File: config.mk
export PLATFORM = asap7
export DESIGN_NAME = instr_cache
export DESIGN_NICKNAME = d
export VERILOG_FILES = /design/src/rtl/icache_pkg.sv /design/src/rtl/instr_cache_array.sv /design/src/rtl/instr_cache.sv
export SDC_FILE = /design/constraint.sdc
export NUM_CORES = 2
export LEC_CHECK = 0
export BUFFER_PORTS_ARGS = -buffer_cell BUFx2_ASAP7_75t_R
export CAP_MARGIN = 10
export CORE_MARGIN = 1
export CORE_UTILIZATION = 60
export CORNER = TC
export CTS_CLUSTER_DIAMETER = 25
export CTS_CLUSTER_SIZE = 16
export DETAILED_ROUTE_END_ITERATION = 10
export PLACE_DENSITY = 0.79
export SYNTH_ARGS = -nofsm -noshare
export SYNTH_HDL_FRONTEND = slang
export SYNTH_HIERARCHICAL = 1
export SYNTH_MINIMUM_KEEP_SIZE = 0
export SYNTH_SLANG_ARGS = --single-unit
File: constraint.sdc
# times in ps, capacitances in fF
create_clock -name i_clk -period 726 [get_ports i_clk]
set_input_delay 108.9 -clock i_clk [delete_from_list [all_inputs] [get_ports i_clk]]
set_output_delay 108.9 -clock i_clk [all_outputs]
set_load 5 [all_outputs]
File: src/rtl/icache_pkg.sv
// Shared types and geometry helpers for the instruction cache.
// Address split: offset [1:0], word, index, tag (upper bits).
package icache_pkg;

  typedef enum logic [1:0] {
    IDLE,
    REQ,
    WAIT
  } ic_state_e;

  localparam logic [31:0] NOP = 32'h0000_0013;

  function automatic int wo_w(input int words);
    return $clog2(words);
  endfunction

  function automatic int idx_w(input int lines);
    return $clog2(lines);
  endfunction

  function automatic int tag_w(input int lines, input int words);
    return 30 - $clog2(words) - $clog2(lines);
  endfunction

endpackage

File: src/rtl/instr_cache_array.sv
// Flop-based valid/tag/data storage for the instruction cache.
// One combinational read port, one word write port, flush-all.
module instr_cache_array import icache_pkg::*; #(
  parameter int LINES = 16,
  parameter int WORDS = 4,
  parameter int IW    = idx_w(LINES),
  parameter int WW    = wo_w(WORDS),
  parameter int TW    = tag_w(LINES, WORDS)
) (
  input  logic          i_clk,
  input  logic          i_nrst,
  input  logic [IW-1:0] i_rd_idx,
  input  logic [WW-1:0] i_rd_wo,
  output logic          o_rd_valid,
  output logic [TW-1:0] o_rd_tag,
  output logic [31:0]   o_rd_data,
  input  logic          i_wr_en,
  input  logic [IW-1:0] i_wr_idx,
  input  logic [WW-1:0] i_wr_wo,
  input  logic [31:0]   i_wr_data,
  input  logic          i_set_en,
  input  logic [TW-1:0] i_set_tag,
  input  logic          i_flush
);

  logic [LINES-1:0] r_valid;
  logic [TW-1:0]    r_tag  [LINES];
  logic [31:0]      r_data [LINES][WORDS];

  assign o_rd_valid = r_valid[i_rd_idx];
  assign o_rd_tag   = r_tag[i_rd_idx];
  assign o_rd_data  = r_data[i_rd_idx][i_rd_wo];

  // Valid bits: flush beats a same-cycle validate.
  always_ff @(posedge i_clk) begin
    if (!i_nrst) begin
      r_valid <= '0;
    end else if (i_flush) begin
      r_valid <= '0;
    end else if (i_set_en) begin
      r_valid[i_wr_idx] <= 1'b1;
    end
  end

  // Tag and data arrays carry no reset.
  always_ff @(posedge i_clk) begin
    if (i_wr_en) begin
      r_data[i_wr_idx][i_wr_wo] <= i_wr_data;
    end
    if (i_set_en) begin
      r_tag[i_wr_idx] <= i_set_tag;
    end
  end

endmodule

File: src/rtl/instr_cache.sv
// Direct-mapped read-only instruction cache.
// Zero-latency hits; word-by-word refill over valid/ready memory bus.
module instr_cache import icache_pkg::*; #(
  parameter int LINES = 16,
  parameter int WORDS = 4
) (
  input  logic        i_clk,
  input  logic        i_nrst,
  input  logic        i_req,
  input  logic [31:0] i_addr_pc,
  input  logic        i_flush,
  output logic        o_valid,
  output logic        o_stall,
  output logic [31:0] o_data_instr,
  output logic        o_mem_req,
  output logic [31:0] o_mem_addr,
  input  logic        i_mem_ready,
  input  logic        i_mem_rvalid,
  input  logic [31:0] i_mem_rdata
);

  localparam int IW = idx_w(LINES);
  localparam int WW = wo_w(WORDS);
  localparam int TW = tag_w(LINES, WORDS);

  ic_state_e     r_state, w_state_nx;
  logic [WW-1:0] r_cnt, w_cnt_nx;
  logic [31:0]   r_base, w_base_nx;
  logic          r_abort, w_abort_nx;

  logic [IW-1:0] w_idx, w_ref_idx;
  logic [WW-1:0] w_wo;
  logic [TW-1:0] w_tag, w_ref_tag, w_rd_tag;
  logic [31:0]   w_rd_data;
  logic          w_rd_valid, w_hit, w_miss;
  logic          w_wr_en, w_set_en, w_mem_req;
  logic          w_unused_ofs;

  assign w_wo      = i_addr_pc[WW+1:2];
  assign w_idx     = i_addr_pc[WW+2 +: IW];
  assign w_tag     = i_addr_pc[31 -: TW];
  assign w_ref_idx = r_base[WW+2 +: IW];
  assign w_ref_tag = r_base[31 -: TW];
  assign w_unused_ofs = ^i_addr_pc[1:0];

  assign w_hit = i_req & w_rd_valid & (w_rd_tag == w_tag)
               & (r_state == IDLE) & ~i_flush;
  assign w_miss = i_req & ~w_hit;

  assign o_valid      = w_hit;
  assign o_stall      = w_miss;
  assign o_data_instr = w_hit ? w_rd_data : NOP;
  assign o_mem_req    = w_mem_req;
  assign o_mem_addr   = w_mem_req ? r_base + 32'({r_cnt, 2'b00}) : '0;

  instr_cache_array #(
    .LINES (LINES),
    .WORDS (WORDS)
  ) u_array (
    .i_clk      (i_clk),
    .i_nrst     (i_nrst),
    .i_rd_idx   (w_idx),
    .i_rd_wo    (w_wo),
    .o_rd_valid (w_rd_valid),
    .o_rd_tag   (w_rd_tag),
    .o_rd_data  (w_rd_data),
    .i_wr_en    (w_wr_en),
    .i_wr_idx   (w_ref_idx),
    .i_wr_wo    (r_cnt),
    .i_wr_data  (i_mem_rdata),
    .i_set_en   (w_set_en),
    .i_set_tag  (w_ref_tag),
    .i_flush    (i_flush)
  );

  // Refill FSM: next state, counter, line base and bus controls.
  always_comb begin
    w_state_nx = r_state;
    w_cnt_nx   = r_cnt;
    w_base_nx  = r_base;
    w_mem_req  = 1'b0;
    w_wr_en    = 1'b0;
    w_set_en   = 1'b0;
    unique case (r_state)
      IDLE: begin
        if (w_miss && !i_flush) begin
          w_state_nx = REQ;
          w_cnt_nx   = '0;
          w_base_nx  = {i_addr_pc[31:WW+2], {(WW+2){1'b0}}};
        end
      end
      REQ: begin
        w_mem_req = 1'b1;
        if (i_mem_ready) w_state_nx = WAIT;
      end
      WAIT: begin
        if (i_mem_rvalid) begin
          w_wr_en = 1'b1;
          if (r_cnt == WW'(WORDS - 1)) begin
            w_set_en   = ~r_abort;
            w_state_nx = IDLE;
          end else begin
            w_cnt_nx   = r_cnt + WW'(1);
            w_state_nx = REQ;
          end
        end
      end
      default: w_state_nx = IDLE;
    endcase
    w_abort_nx = (w_state_nx == IDLE) ? 1'b0
               : (r_abort | (i_flush & (r_state != IDLE)));
  end

  // FSM state and refill bookkeeping registers.
  always_ff @(posedge i_clk) begin
    if (!i_nrst) begin
      r_state <= IDLE;
      r_cnt   <= '0;
      r_base  <= '0;
      r_abort <= 1'b0;
    end else begin
      r_state <= w_state_nx;
      r_cnt   <= w_cnt_nx;
      r_base  <= w_base_nx;
      r_abort <= w_abort_nx;
    end
  end

endmodule

### Word-level counts from Yosys, hierarchy flattened

Memory sizes are Yosys's and may differ from the RTL's.
Cells that the tools add are included.

* add/subtract/negate cells: 2
* mux-type cells: 30
* equality and inequality tests: 7
* order comparisons: 6
* bitwise operators: 14
* reduce and logical (&&, ||, !) cells: 12

Operators with widths (number)
* 32-bit 2-to-1 mux: 5
* 128-bit 2-to-1 mux: 1
* 32-bit binary-select mux with 2-bit select: 1
* 32-bit demux with 2-bit select: 1
* 32-bit by 4-bit adder with 32-bit output: 1
* 24-bit equality test: 1
* 16-bit OR: 1
* 1-bit 2-to-1 mux: 12
* 2-bit 2-to-1 mux: 6
* 4-bit by 5-bit < comparator with 1-bit output, second input constant: 2
* 1-bit AND: 6
* 3-bit >= comparator, second input constant: 2
* 2-bit inverter with 3-bit output: 2
* 2-bit one-hot mux with 3 select lines: 1
* 1-bit binary-select mux with 4-bit select: 1
* 1-bit demux with 4-bit select: 1
* 2-bit equality test, second input constant: 2
* 4-bit by 1-bit >= comparator with 1-bit output, second input constant: 1
* 2-bit logical NOT: 2
* 2-bit inequality test, second input constant: 2
* 1-bit inverter: 4
* 2-bit one-hot mux with 2 select lines: 1
* 4-bit AND reduction: 1
* 2-bit nonzero test: 2
* 9 further kinds: 12

* input port bits: 70
* word-level logic and storage cells: 78
* output and inout bits: 67
* memory bits (writable): 2432
* memories kept: 2
* flip-flop bits (word level): 49

Memories
* u_array.r_data: depth 16, bits a word 128, rd ports 1, clocked after memory_dff 0, wr ports 1, line instr_cache_array.sv:28 `logic [31:0] r_data [LINES][WORDS];`
* u_array.r_tag: depth 16, bits a word 24, rd ports 1, clocked after memory_dff 0, wr ports 1, line instr_cache_array.sv:27 `logic [TW-1:0] r_tag [LINES];`

### Longest topological paths before layout

* word-level depth: 13
* mapped depth: 18

### Cells and area by module

The synthesis kept the hierarchy.

Modules (own cells, without submodules)
* instr_cache_array: area an instance 1619.196 um^2, cells an instance 12800, instances 1
* instr_cache: area an instance 34.584 um^2, cells an instance 299, instances 1

### Least setup slack after synthesis

Ideal clock, no wire load.

* path kind: in2out
* start point: input i_addr_pc[4]
* end point: output o_data_instr[23]
* path buffers: 7
* arrival time: 586.2 ps
* required time: 617.1 ps
* setup slack: 30.9 ps
* cell stages on the path: 17
* path through: BUFx6f -> BUFx2 -> BUFx2 -> BUFx2 -> NAND2x1 -> OA211x2 -> OR3x1 -> AND3x1 -> AO21x1 -> XNOR2x2 -> AND4x1 -> AND5x1 -> AND4x1 -> BUFx6f -> BUFx4f -> BUFx4f -> AND2x2

RTL lines
* start: declaration: line instr_cache.sv:10 `input logic [31:0] i_addr_pc,`
* memory 16 x 24 bit
* via w_rd_tag[17]: line instr_cache.sv:33 `logic [TW-1:0] w_tag, w_ref_tag, w_rd_tag;`
* 24-bit equality test: line instr_cache.sv:46 `assign w_hit = i_req & w_rd_valid & (w_rd_tag == w_tag)`
* 1-bit AND: line instr_cache.sv:46
* 1-bit AND (2 in series): line instr_cache.sv:47 `& (r_state == IDLE) & ~i_flush;`
* via o_valid: line instr_cache.sv:12 `output logic o_valid,`
* 32-bit 2-to-1 mux: line instr_cache.sv:52 `assign o_data_instr = w_hit ? w_rd_data : NOP;`
* end: declaration: line instr_cache.sv:14 `output logic [31:0] o_data_instr,`

The timed path passes the listed nets, and every way through them passes these cells. The select of a mux whose other input is x is not followed.

### Worst setup path in the final report

* start point: input i_addr_pc[4]
* end point: output o_data_instr[28]

RTL lines
* memory 16 x 128 bit
* 32-bit binary-select mux with 2-bit select: line instr_cache_array.sv:32 `assign o_rd_data = r_data[i_rd_idx][i_rd_wo];`
* 32-bit 2-to-1 mux (implied by the code) (2 in series): line instr_cache_array.sv:32
* via w_rd_data[28]: line instr_cache.sv:34 `logic [31:0] w_rd_data;`
* 32-bit 2-to-1 mux: line instr_cache.sv:52

The timed path passes the listed nets, and every way through them passes these cells. The select of a mux whose other input is x is not followed.

==> impl_metrics.ini <==
[die]
start_util_pct = 60.2
die-width_um = 54.5
die_h_um = 54.5
rows = 194
core_area_mm2 = 0.00275
io_pins = 137
die_area_mm2 = 0.00297

[pwr]
leakage_uw = 1.63
totalPowerFinal_uw = 8790
p_per_area_mw_per_mm2 = 5150
ir_worst_vdd_mv = 2.82

[synth]
yosysTopAreaCellShare_pct = 43.7
synth_seq_area_share_pct = 43.7
yosysMostFrequentCell = AO21x1
async_reset_ff_share_pct = 0
syn_area_mm2 = 0.00165
yosysWarnings = 33
yosys.area.top_type = DFFHQNx1
yosys_register_bits = 2481
synth_common_cells = AO21x1, DFFHQNx1, NOR2x1, BUFx2, OA211x2
synthFlopType = DFFHQNx1
avgSynthCellArea_um2 = 0.126
netlist_instances = 13100
synth.distinct_cells = 42
ys_top_cells_by_area = DFFHQNx1, AO21x1, NOR2x1, OA211x2, BUFx2

[worst_setup_path]
startpoint_type = input pin
cp-end-kind = primary output
critPathKind = input pin to primary output
crit_top_cell = OA211x2
reg2reg_setup_slack_ps = 184
crit_chain = BUFx8 > BUFx24 > BUFx10 > BUFx6f > OA211x2 > OA21x2 > OR4x1 > OA211x2 > OR3x1 > AND2x2 > BUFx2
crit_arrival_ps = 633
required_ps = 617
slowest_stage = OA211x2
crit_path_max_incr_delay_ps = 67
crit_path_max_fanout = 89

[timing]
fmax_ghz = 1.35
worst_pin_slew_ps = 303
slew_headroom_pct = 5.42
worst_slack_ps = -15.5
min_period_over_period_pct = 102
hold_viol_final = 0
setup_viol = 8
rsz0062_at_grt = yes
post-route-min-period_ps = 741
fin_skew_ps = 13.2
whs_ps = 26.4
slew_viol_final = 0

[clocking]
clkTransAtPathRegs_ps = 14
clock_path_buffers = 4
worstSkewPairLatency_ps = 123
numClockSinks = 2481
postCtsSetupBuffers = 0
numCtsBuffers = 181
h-tree-depth = 4
root_buffer = BUFx16f
cts_tree = built

[global_route]
grt_pass1_wl_um = 57800
grt_pass1_vias = 101000
gr-total-overflow = 0
grtUsageTotal_pct = 15.3
grt_max_degree = 136

[cells_and_area]
drive_above_1_share_pct = 18.8
multi_input_area_um2 = 797
regArea_um2 = 723
fillerInstances = 12900
diodes = 0
layout.nets = 12600
syn2layout_area_growth_pct = 3.23

[routing]
ant_nets = 0
wl_um = 39400
wl_per_cell_um = 3.01
wl_m2_um = 13500
firstDrtPassIters = 6
num_vias = 114000
viasPerCell = 8.68
m3_length_um = 19300
drt_iter0_drc = 3041
wl_m4_um = 5550
drc = 0

[place]
place.gp.congestion = 0.609
numPortBuffers = 132
dp_hpwl_um = 24100

[run_status]
violations = negative setup slack
outcome = complete, but fails checks

[min_path]
hp-class = input pin to flip-flop

[flow_run]
cap_viol_max_count = 0
[metal layers]
metal / GRT usage (%) / up-vias / share of wire [%]
M7: 0 / - / 0.018
M6: 0 / 4 / 0.013
M5: 2.92 / 16 / 2.9
M4: 3.07 / 724 / 14
M3: 32.1 / 8627 / 49
M2: 36.3 / 62000 / 34
M1: - / 42200 / -
[final timing paths]
path	startpoint	end	cells after the start
hold / removal	i_mem_ready	r_state[0]	3
setup reg to reg	r_state[1]	u_array/r_data[2][14]	7
setup / recovery	i_addr_pc[4]	o_data_instr[28]	11
hold reg to reg	u_array/r_data[5][39]	u_array/r_data[5][39]	2
[layout by cell type, fill, tap and decap left out, types with 4 or more instances in the layout]
master	n
BUFx2	130
XNOR2x1	5
BUFx10	25
AO221x1	23
OR5x1	23
OA222x2	9
BUFx6f	97
AO32x1	8
OR3x1	103
AND5x1	5
AO21x1	2747
OR2x2	179
OA33x2	20
AO33x2	29
OA22x2	8
AND4x1	8
INVx8	4
OA211x2	1028
AND3x1	137
DFFHQNx1	2481
NAND2x1	911
BUFx3	229
AOI21x1	48
OR4x1	168
AOI22x1	6
INVx1	861
BUFx24	171
NOR2x1	2446
AOI211x1	124
AND2x2	302
OA21x2	69
BUFx16f	17
OAI21x1	38
XNOR2x2	13
[final cells by class]
class,instances,area share (%)
clock buffer,184,4.58
clock inverter,7,0.101
inverter,865,2.24
multi-input combinational,8467,46.7
sequential,2481,42.4
tap,584,0.998
tie,2,0.00512
timing repair buffer,492,3.04
[what timing repair did]
action	CTS	global route
hold endpoints to repair	8	0
gates resized for setup	0	14
hold buffers	1	0
endpoints found under the setup margin	0	31
[state kept, by name, summed over array words and instances (netlist names)]
register	cells
r_base	28
r_cnt	2
u_array/r_data	2048
u_array/r_tag	384
r_state	2
u_array/r_valid	16
r_abort	1
[worst max-delay path, delay by kind of cell]
family	cells	cell delay, ps
buffers and inverters	5	197
AO/OA/AOI/OAI	3	130
AND/OR/NAND/NOR	3	103
[through the flow]
stage	setup slack (ps)	TNS [ps]	std cells	utilization [%]	area [um2]
after floorplan	30.9	0	13100	-	1650
after global placement	4.67	0	12900	59.2	1630
after detailed placement	5.48	0	12900	59.2	1630
after CTS	3.83	0	13100	62.1	1710
after global routing	-14.4	-289	13100	62.2	1710
final	-15.5	-50.2	13100	62.2	1710
[cells by family after synthesis]
group | count (synthesis) | share of synthesized area [%]
compound gates | 4164 | 25.1
xor+xnor | 19 | 0.189
buf+inv | 2150 | 8.09
flops | 2481 | 43.7
other cells | 1 | 0.00264
simple gates | 4284 | 22.9
[where the power goes]
group	switching [uW]	internal (uW)	total, uW	leakage [uW]
sequential	45.6	4170	4220	0.526
clock	1440	2450	3900	0.129
combinational	382	288	671	0.971
total	1870	6910	8790	1.63
(Power assumes the default switching activity.)
